File: config.mk
export PLATFORM = ihp-sg13g2
export DESIGN_NAME = tlm_mem_arbiter
export DESIGN_NICKNAME = d
export VERILOG_FILES = /design/src/rtl/tlm_mem_arbiter.sv
export SDC_FILE = /design/constraint.sdc
export NUM_CORES = 1
export LEC_CHECK = 0
export ABC_AREA = 1
export BUFFER_PORTS_ARGS = -buffer_cell sg13g2_buf_2
export CAP_MARGIN = 20
export CORE_MARGIN = 18
export CORE_UTILIZATION = 52
export CTS_CLUSTER_DIAMETER = 60
export DETAILED_ROUTE_END_ITERATION = 12
export PLACE_DENSITY = 0.82
export SLEW_MARGIN = 0
export SYNTH_ARGS = -nofsm -noshare
export SYNTH_HDL_FRONTEND = slang
export SYNTH_SLANG_ARGS = --single-unit
File: constraint.sdc
create_clock -name clk_i -period 1.6 [get_ports clk_i]
set_input_delay 0 -clock clk_i [delete_from_list [all_inputs] [get_ports clk_i]]
set_output_delay 0 -clock clk_i [all_outputs]
set_load 0.05 [all_outputs]
File: src/rtl/tlm_mem_arbiter.sv
// Round-robin arbiter sharing one single-port, registered-address 32-bit memory between
// NUM_REQ requesters; partial-byte writes are done as read-modify-write.
module tlm_mem_arbiter #(
    parameter int unsigned NUM_REQ = 2,
    parameter int unsigned DEPTH   = 256,
    parameter int unsigned PTR_W   = $clog2(NUM_REQ)
) (
    input  logic                  clk_i,
    input  logic                  rst_i,
    input  logic [NUM_REQ-1:0]    req_valid_i,
    output logic [NUM_REQ-1:0]    req_ready_o,
    input  logic [NUM_REQ-1:0]    req_write_i,
    input  logic [NUM_REQ*32-1:0] req_addr_i,
    input  logic [NUM_REQ*32-1:0] req_wdata_i,
    input  logic [NUM_REQ*4-1:0]  req_be_i,
    output logic [NUM_REQ-1:0]    rsp_valid_o,
    output logic [31:0]           rsp_rdata_o,
    output logic [1:0]            rsp_status_o,
    output logic [31:0]           mem_addr_o,
    output logic [31:0]           mem_data_o,
    output logic                  mem_we_o,
    input  logic [31:0]           mem_q_i
);

    typedef enum logic [2:0] {StIdle, StRdIssue, StRdData, StWr, StResp} state_e;

    state_e           state_q, state_d;
    logic [PTR_W-1:0] ptr_q, ptr_d;
    logic [PTR_W-1:0] idx_q, idx_d;
    logic             write_q, write_d;
    logic [31:0]      addr_q, addr_d;
    logic [31:0]      wdata_q, wdata_d;
    logic [3:0]       be_q, be_d;
    logic [31:0]      data_q, data_d;
    logic [1:0]       status_q, status_d;

    logic [PTR_W-1:0] gnt_idx;
    logic             gnt_any;
    int unsigned      cand;
    logic             sel_write;
    logic [31:0]      sel_addr;
    logic [31:0]      sel_wdata;
    logic [3:0]       sel_be;
    logic [31:0]      merged;

    // First valid requester searching upward from ptr+1, wrapping.
    always_comb begin
        gnt_any = 1'b0;
        gnt_idx = '0;
        cand    = 0;
        for (int unsigned i = 1; i <= NUM_REQ; i++) begin
            cand = (32'(ptr_q) + i) % NUM_REQ;
            if (!gnt_any && req_valid_i[cand]) begin
                gnt_any = 1'b1;
                gnt_idx = PTR_W'(cand);
            end
        end
    end

    always_comb begin
        sel_write = req_write_i[gnt_idx];
        sel_addr  = req_addr_i[32*gnt_idx +: 32];
        sel_wdata = req_wdata_i[32*gnt_idx +: 32];
        sel_be    = req_be_i[4*gnt_idx +: 4];
    end

    always_comb begin
        merged = '0;
        for (int b = 0; b < 4; b++) begin
            merged[8*b +: 8] = be_q[b] ? wdata_q[8*b +: 8] : mem_q_i[8*b +: 8];
        end
    end

    always_comb begin
        state_d  = state_q;
        ptr_d    = ptr_q;
        idx_d    = idx_q;
        write_d  = write_q;
        addr_d   = addr_q;
        wdata_d  = wdata_q;
        be_d     = be_q;
        data_d   = data_q;
        status_d = status_q;
        unique case (state_q)
            StIdle: begin
                if (gnt_any) begin
                    ptr_d    = gnt_idx;
                    idx_d    = gnt_idx;
                    write_d  = sel_write;
                    addr_d   = sel_addr;
                    wdata_d  = sel_wdata;
                    be_d     = sel_be;
                    data_d   = '0;
                    status_d = 2'd0;
                    if (sel_addr >= DEPTH) begin
                        status_d = 2'd1;
                        state_d  = StResp;
                    end else if (!sel_write) begin
                        state_d = StRdIssue;
                    end else if (sel_be == 4'hF) begin
                        data_d  = sel_wdata;
                        state_d = StWr;
                    end else if (sel_be == 4'h0) begin
                        state_d = StResp;
                    end else begin
                        state_d = StRdIssue;
                    end
                end
            end
            StRdIssue: state_d = StRdData;
            StRdData: begin
                data_d  = write_q ? merged : mem_q_i;
                state_d = write_q ? StWr : StResp;
            end
            StWr:    state_d = StResp;
            StResp:  state_d = StIdle;
            default: state_d = StIdle;
        endcase
    end

    always_ff @(posedge clk_i) begin
        if (rst_i) begin
            state_q  <= StIdle;
            ptr_q    <= PTR_W'(NUM_REQ - 1);
            idx_q    <= '0;
            write_q  <= 1'b0;
            addr_q   <= '0;
            wdata_q  <= '0;
            be_q     <= '0;
            data_q   <= '0;
            status_q <= '0;
        end else begin
            state_q  <= state_d;
            ptr_q    <= ptr_d;
            idx_q    <= idx_d;
            write_q  <= write_d;
            addr_q   <= addr_d;
            wdata_q  <= wdata_d;
            be_q     <= be_d;
            data_q   <= data_d;
            status_q <= status_d;
        end
    end

    // Memory pins come only from registered state, never from req_* inputs.
    always_comb begin
        req_ready_o  = '0;
        rsp_valid_o  = '0;
        rsp_rdata_o  = '0;
        rsp_status_o = '0;
        mem_addr_o   = '0;
        mem_data_o   = '0;
        mem_we_o     = 1'b0;
        if (state_q == StIdle && gnt_any) begin
            req_ready_o[gnt_idx] = 1'b1;
        end
        if (state_q == StRdIssue || state_q == StRdData || state_q == StWr) begin
            mem_addr_o = addr_q;
        end
        if (state_q == StWr) begin
            mem_we_o   = 1'b1;
            mem_data_o = data_q;
        end
        if (state_q == StResp) begin
            rsp_valid_o[idx_q] = 1'b1;
            rsp_rdata_o        = data_q;
            rsp_status_o       = status_q;
        end
    end

endmodule

File: ihp-sg13g2_excerpts/config.mk
# From ihp-sg13g2/config.mk (excerpt)
# A value set with ?= is a default, which the design's own settings replace.
export DONT_USE_CELLS += \
sg13g2_lgcp_1 \
sg13g2_sighold \
sg13g2_slgcp_1 \
sg13g2_dfrbp_2
export CORE_MARGIN ?= 17.5
export PLACE_DENSITY ?= 0.65
export MIN_ROUTING_LAYER    ?= Metal2
export MAX_ROUTING_LAYER    ?= Metal5
File: ihp-sg13g2_excerpts/tech.lef
# From ihp-sg13g2/lef/sg13g2_tech.lef (excerpt)
LAYER Metal2
  TYPE ROUTING ;
  DIRECTION VERTICAL ;
  PITCH 0.48 ;
  WIDTH 0.20 ;
END Metal2
LAYER Metal3
  TYPE ROUTING ;
  DIRECTION HORIZONTAL ;
  PITCH 0.42 ;
  WIDTH 0.20 ;
END Metal3
LAYER Metal4
  TYPE ROUTING ;
  DIRECTION VERTICAL ;
  PITCH 0.48 ;
  WIDTH 0.20 ;
END Metal4
LAYER Metal5
  TYPE ROUTING ;
  DIRECTION HORIZONTAL ;
  PITCH 0.42 ;
  WIDTH 0.20 ;
END Metal5
# From ihp-sg13g2/lef/sg13g2_stdcell.lef (excerpt)
SITE CoreSite
  CLASS CORE ;
  SIZE 0.48 BY 3.78 ;
END CoreSite
File: ihp-sg13g2_excerpts/setRC.tcl
# From ihp-sg13g2/setRC.tcl (excerpt)
# kohm/um and pF/um, for estimates until the routed wires are extracted.
set_layer_rc -layer Metal2 -resistance 2.53519E-03 -capacitance 1.69121E-04
set_layer_rc -layer Metal3 -resistance 1.54329E-03 -capacitance 1.82832E-04
set_layer_rc -layer Metal4 -resistance 6.31424E-04 -capacitance 1.66454E-04
set_layer_rc -layer Metal5 -resistance 6.84051E-04 -capacitance 8.57431E-05
set_wire_rc -signal -resistance 2.07259E-03 -capacitance 1.73072E-04
set_wire_rc -clock -resistance 2.48603E-03 -capacitance 1.44812E-04
File: ihp-sg13g2_excerpts/cells.lib
/* Parts of the Liberty data used for synthesis and timing (excerpt, values as in the source). It
   holds, for a selection of cell families, the type with the most instances after synthesis. It
   also covers part of the worst setup path after synthesis. Some of that path's arcs have their
   delay table, in full. Further tables are examples, with their first few index points only. Other
   cells, attributes and tables are omitted. */
/* ihp-sg13g2/lib/sg13g2_stdcell_typ_1p20V_25C.lib */
library (sg13g2_stdcell_typ_1p20V_25C) {
  delay_model : table_lookup;
  capacitive_load_unit (1,pf);
  leakage_power_unit : "1pW";
  time_unit : "1ns";
  voltage_unit : "1V";
  nom_temperature : 25;
  nom_voltage : 1.2;
  operating_conditions (sg13g2_stdcell_typ_1p20V_25C) {
    process : 1;
    temperature : 25;
    voltage : 1.2;
  }
  lu_table_template (TIMING_DELAY_7x7ds1) {
    variable_1 : input_net_transition;
    variable_2 : total_output_net_capacitance;
  }
  power_lut_template (passive_POWER_7x1ds1) {
    variable_1 : input_transition_time;
  }
  cell (sg13g2_a21oi_1) {
    area : 9.072;
    cell_leakage_power : 114.477;
    pin (Y) {
      direction : "output";
      function : "!((A1*A2)+B1)";
      max_capacitance : 0.3;
    }
    pin (A1) {
      direction : "input";
      capacitance : 0.00301392;
      rise_capacitance : 0.00298592;
      fall_capacitance : 0.00304192;
    }
    pin (A2) {
      direction : "input";
      capacitance : 0.00304949;
      rise_capacitance : 0.00309582;
      fall_capacitance : 0.00300316;
    }
    pin (B1) {
      direction : "input";
      capacitance : 0.00287829;
      rise_capacitance : 0.0029488;
      fall_capacitance : 0.00280779;
    }
  }
  cell (sg13g2_dfrbpq_1) {
    area : 48.9888;
    cell_leakage_power : 510.516;
    pin (Q) {
      direction : "output";
      function : "IQ";
      max_capacitance : 0.3;
      timing () {
        related_pin : "CLK";
        timing_sense : non_unate;
        timing_type : rising_edge;
        cell_rise (TIMING_DELAY_7x7ds1) {
          index_1 ("0.0186, 0.0966, 0.174, 0.3294, 0.6408, 1.263, 2.5074");
          index_2 ("0.001, 0.0234, 0.039, 0.0648, 0.108, 0.18, 0.3");
          values ( \
            "0.156312, 0.221556, 0.264872, 0.336742, 0.456284, 0.655461, 0.98727", \
            "0.193883, 0.259702, 0.303134, 0.374646, 0.494267, 0.693571, 1.02603", \
            "0.219552, 0.28525, 0.328671, 0.400172, 0.519756, 0.718981, 1.05283", \
            "0.258003, 0.323679, 0.367198, 0.438686, 0.558207, 0.75734, 1.0894", \
            "0.313349, 0.378983, 0.422406, 0.494019, 0.613563, 0.812697, 1.14462", \
            "0.389671, 0.455303, 0.498808, 0.570266, 0.689911, 0.889149, 1.22102", \
            "0.492522, 0.55849, 0.601935, 0.673454, 0.793027, 0.992345, 1.32417" \
          );
        }
      }
    }
    pin (CLK) {
      direction : "input";
      capacitance : 0.00276968;
      rise_capacitance : 0.00296935;
      fall_capacitance : 0.00253673;
      internal_power () {
        rise_power (passive_POWER_7x1ds1) {
          index_1 ("0.0186, 0.0966, 0.174");
          values ( \
            "0.0110468, 0.0106605, 0.0106869" \
          );
        }
      }
    }
    pin (D) {
      direction : "input";
      capacitance : 0.00141962;
      rise_capacitance : 0.00140953;
      fall_capacitance : 0.00142972;
    }
    pin (RESET_B) {
      direction : "input";
      capacitance : 0.00508666;
      rise_capacitance : 0.00509659;
      fall_capacitance : 0.00507838;
    }
    ff (IQ,IQN) {
      clear : "RESET_B'";
      clocked_on : "CLK";
      next_state : "D";
    }
  }
  cell (sg13g2_inv_1) {
    area : 5.4432;
    pin (Y) {
      direction : "output";
      function : "!(A)";
      max_capacitance : 0.3;
      timing () {
        related_pin : "A";
        timing_sense : negative_unate;
        timing_type : combinational;
        cell_fall (TIMING_DELAY_7x7ds1) {
          index_1 ("0.0186, 0.0966, 0.174, 0.3294, 0.6408, 1.263, 2.5074");
          index_2 ("0.001, 0.0234, 0.039, 0.0648, 0.108, 0.18, 0.3");
          values ( \
            "0.0198838, 0.0721482, 0.106608, 0.163526, 0.258838, 0.417664, 0.68239", \
            "0.0396842, 0.11785, 0.155482, 0.21366, 0.309006, 0.467732, 0.732414", \
            "0.0504068, 0.151895, 0.196172, 0.259858, 0.357974, 0.517016, 0.781368", \
            "0.0639681, 0.20284, 0.259958, 0.33725, 0.447722, 0.613551, 0.87889", \
            "0.0825663, 0.278092, 0.355484, 0.457674, 0.59548, 0.788178, 1.07181", \
            "0.10692, 0.382434, 0.493138, 0.633677, 0.820791, 1.06594, 1.40599", \
            "0.138582, 0.518518, 0.678865, 0.883179, 1.1421, 1.4823, 1.92415" \
          );
        }
      }
    }
    pin (A) {
      direction : "input";
      capacitance : 0.00286745;
      rise_capacitance : 0.0029192;
      fall_capacitance : 0.00281571;
    }
  }
  cell (sg13g2_nor2_1) {
    area : 7.2576;
    cell_leakage_power : 82.9235;
    pin (Y) {
      direction : "output";
      function : "!(A+B)";
      max_capacitance : 0.3;
      timing () {
        related_pin : "B";
        timing_sense : negative_unate;
        timing_type : combinational;
        cell_rise (TIMING_DELAY_7x7ds1) {
          index_1 ("0.0186, 0.0966, 0.174, 0.3294, 0.6408, 1.263, 2.5074");
          index_2 ("0.001, 0.0234, 0.039, 0.0648, 0.108, 0.18, 0.3");
          values ( \
            "0.0354437, 0.167884, 0.257977, 0.406183, 0.654438, 1.06774, 1.75696", \
            "0.0583183, 0.203188, 0.293381, 0.442158, 0.690831, 1.10461, 1.79402", \
            "0.0706742, 0.236449, 0.327929, 0.476635, 0.725244, 1.14, 1.82824", \
            "0.0875366, 0.294866, 0.395804, 0.54924, 0.798443, 1.21217, 1.90141", \
            "0.110238, 0.382659, 0.507416, 0.682432, 0.944948, 1.36212, 2.05097", \
            "0.139966, 0.503209, 0.664244, 0.885028, 1.19355, 1.64636, 2.34522", \
            "0.178398, 0.659607, 0.878351, 1.16965, 1.5666, 2.11326, 2.89652" \
          );
        }
      }
    }
    pin (A) {
      direction : "input";
      capacitance : 0.00304068;
      rise_capacitance : 0.00301218;
      fall_capacitance : 0.00306918;
    }
    pin (B) {
      direction : "input";
      capacitance : 0.00291906;
      rise_capacitance : 0.00299277;
      fall_capacitance : 0.00284534;
    }
  }
  cell (sg13g2_o21ai_1) {
    area : 9.072;
    cell_leakage_power : 126.64;
    pin (Y) {
      direction : "output";
      function : "!((A1+A2)*B1)";
      max_capacitance : 0.3;
    }
    pin (A1) {
      direction : "input";
      capacitance : 0.00337155;
      rise_capacitance : 0.00346418;
      fall_capacitance : 0.00327892;
    }
    pin (A2) {
      direction : "input";
      capacitance : 0.0033406;
      rise_capacitance : 0.00352754;
      fall_capacitance : 0.00315366;
    }
    pin (B1) {
      direction : "input";
      capacitance : 0.00320963;
      rise_capacitance : 0.00329962;
      fall_capacitance : 0.00311964;
    }
  }
}
# The excerpt's cells in the synthesized netlist
[synth_cells_by_type]
columns = ["lib_cell", "n", "area_um2"]
rows = [
  ["o21ai_1", 161, 1460.6],
  ["nor2_1", 156, 1132.2],
  ["dfrbpq_1", 107, 5241.8],
  ["a21oi_1", 105, 952.6],
  ["inv_1", 96, 522.5],
  ["types not in the excerpt (24)", 340, 3572.4],
  ["all cells", 965, 12882.1],
]

# Worst setup path after synthesis, arc by arc
# No wires, ideal clock.
[synth_launch]
kind = "register to output"
launch_clk_at_ns = 0.0000
[synth_arcs]
columns = ["lib_cell", "arc", "edge_in_out", "in_slew_ns", "output_load_pF", "cell_delay_ns"]
rows = [
  ["dfrbpq_1", "CLK to Q", "rise to rise", 0.0000, 0.0059, 0.1617],
  ["inv_1", "A to Y", "rise to fall", 0.0361, 0.0143, 0.0589],
  ["nor3_1", "B to Y", "fall to rise", 0.0520, 0.0559, 0.5668],
  ["inv_1", "A to Y", "rise to fall", 0.7146, 0.0124, 0.1897],
  ["buf_1", "A to X", "fall to fall", 0.1538, 0.0284, 0.1693],
  ["nor2_1", "B to Y", "fall to rise", 0.0962, 0.0500, 0.3566],
]
[synth_capture]
t_arrival_ns = 1.5030
required_ns = 1.6000
setup_slack_ns = 0.0970

==> flow_metrics.tcl <==
set metrics [dict create \
    critPathCaptureType "flip-flop" \
    rows 41 \
    place.gp.congestion 0.603 \
    mostFrequentLayoutCell "buf_2" \
    peakVddDrop_uv 14800 \
    fin_total_pwr_mw 7.47 \
    drt-pass1-iter-count 5 \
    overflow 0 \
    use_metal3 0.192 \
    cp-start-kind "flip-flop" \
    syn_inst 965 \
    violations "max-fanout violations" \
    path_class "flip-flop to flip-flop" \
    root_buffer "buf_8" \
    tap_cells 0 \
    ys_seq_area_frac 0.407 \
    maxCapViolations 0 \
    cts_tree "built" \
    fin_crit_sh 0.943 \
    min_path_type "input port to flip-flop" \
    synth_area_leaders "dfrbpq_1, o21ai_1, nor2_1" \
    slew_viol_final 0 \
    grt_pass1_vias 7917 \
    first_iter_violations 452 \
    ant_nets 0 \
    netlist_area_mm2 0.0129 \
    finalClockSkew_ns 0.00605 \
    crit_path_max_fanout 8 \
    max_slew.worst_pin.slew_ns 0.288 \
    drc 0 \
    r2r_slack_ns 0.09 \
    synth_seq_cells 107 \
    reg2reg_from "ptr_q$_SDFFE_PP1P_" \
    vias 8018 \
    drive_above_1_share 0.287 \
    busiest_layer "Metal2" \
    wl_um 35500 \
    yosys_warnings 1 \
    grt_antenna_before_repair 0 \
    wl_per_cell_um 23.9 \
    hp-start "req_wdata_i[45]" \
    hold_end "wdata_q[13]$_SDFFE_PP0P_" \
    core_region_area_mm2 0.0243 \
    antenna_cells 0 \
    finalSetupViolCount 0 \
    fp.dieH_um 193 \
    cts.sinks 107 \
    rsz0062_at_grt "yes" \
    grt_pass1_wl_um 52800 \
    dieArea_mm2 0.0374 \
    yosysUniqueCellTypes 29 \
    metal2_usage 0.305 \
    hold_path_depth 3 \
    layout_common_cells "buf_2, o21ai_1, nor2_1, dfrbpq_1, tiehi" \
    finalHoldViolCount 0 \
    fmax_ghz 0.663 \
    final.setup.tns_ns 0 \
    fp.dieW_um 193 \
    gr-usage-all-layers 0.123 \
    grt_max_degree 17 \
    timing.rr.end "wdata_q[8]$_SDFFE_PP0P_" \
    final.min_clock_period_ns 1.51 \
    drv_fanout 1 \
    area_delta_synth_final_pct 42.6 \
    leakage_nw 518 \
    clockBufferDepth 2 \
    syn_avg_cell_area_um2 13.3 \
    critPathArrivalTime_ns 1.68 \
    synth_top_area_share 0.407 \
    boundaryPins 277 \
    cts.htree.levels 4 \
    status "finished, violations left" \
    port_buffers 275 \
    clk_latency_ns 0.30 \
    place_hpwl_um 27200 \
    timing.slew.headroom 0.885 \
    grt.metal4_usage 0.00610 \
    r2r_cells 9 \
    yosysTopAreaCell "dfrbpq_1" \
    fin_nets 1654 \
    via_per_inst 5.41 \
    clk_pin_slew_ns 0.03 \
    pwr_density_cell_mw_per_mm2 407 \
    worstPathRequired_ns 1.77 \
    start_util 0.530 \
    numCtsBuffers 17 \
]
-- stage by stage --
step	hold slack [ns]	worst slack, ns	area (um^2)	std cells	util
4_1_cts	0.0000877	0.00864	18300	1482	0.752
3_3_place_gp	0.165	0.0533	16300	1385	0.669
6_report	0.0116	0.0908	18400	1483	0.755
2_1_floorplan	0.114	0.0970	13700	1071	-
3_5_place_dp	0.164	-0.0447	16300	1385	0.669
5_1_grt	0.00175	-0.0239	18400	1483	0.755
-- report_power, final --
group | switching, mW | total [mW] | internal (mW)
sequential | 0.0926 | 4.01 | 3.92
combinational | 0.656 | 1.18 | 0.521
clock | 0.775 | 2.28 | 1.51
total | 1.52 | 7.47 | 5.94
-- cells in the mapped netlist (all sizes together) --
cell,number
nor2,166
o21ai,161
a21oi,135
dfrbpq,107
inv,98
nand2,81
buf,77
nand2b,62
nor2b,44
nand3b,11
nand3,7
a221oi,4
a22oi,4
nor3,4
a21o,1
nand4,1
tiehi,1
tielo,1
-- layout make-up --
type	count	area [um^2]
clock buffer	17	749
clock inverter	5	27.2
fill	1085	5960
inverter	98	548
multi-input combinational	681	6280
sequential	107	5240
tie	108	784
timing repair buffer	467	4740
-- layer usage --
layer	vias to the layer above	wire (um)	part of all wire
Metal5	-	16	0.00045
Metal4	2	1980	0.056
Metal3	323	15700	0.44
Metal1	4113	-	-
Metal2	3580	17800	0.50
-- state kept, by name (all words and copies together), names as in the netlist --
name,cells
write_q,1
status_q,1
idx_q,1
wdata_q,32
be_q,4
addr_q,32
state_q,3
ptr_q,1
data_q,32
-- cells by family after synthesis --
kind of cell           count (synthesis)  share of synthesized area
AO/OA/AOI/OAI                        305                      0.230
buffers and inverters                175                      0.106
flip-flops                           107                      0.407
other                                  2                    0.00113
AND/OR/NAND/NOR                      376                      0.256
-- worst max-delay path by stage --
stage,startpoint,end
CTS,ptr_q$_SDFFE_PP1P_,wdata_q[15]$_SDFFE_PP0P_
floorplan,state_q[0]$_SDFFE_PP0P_,mem_data_o[10]
global placement,ptr_q$_SDFFE_PP1P_,data_q[18]$_SDFFE_PP0P_
global route,ptr_q$_SDFFE_PP1P_,state_q[1]$_SDFFE_PP0P_
finish,ptr_q$_SDFFE_PP1P_,wdata_q[8]$_SDFFE_PP0P_
detailed placement,ptr_q$_SDFFE_PP1P_,data_q[18]$_SDFFE_PP0P_
-- critical path, stage by stage (launching register included) --
cell and delay [ns]:
dfrbpq_1 0.19, nand2_2 0.08, nand2_2 0.06, buf_8 0.09
buf_2 0.12, buf_4 0.13, buf_2 0.13, o21ai_1 0.09
dlygate4sd3_1 0.40, a21oi_1 0.08
-- timing repair --
action | 4_1_cts | 5_1_grt
endpoints found under the setup margin | 14 | 43
pin swaps | 1 | 3
setup buffers | 1 | 2
gates resized for setup | 2 | 18
cloned | 0 | 0
hold buffers | 74 | 0
hold endpoints to repair | 52 | 0
(Power assumes the default switching activity.)
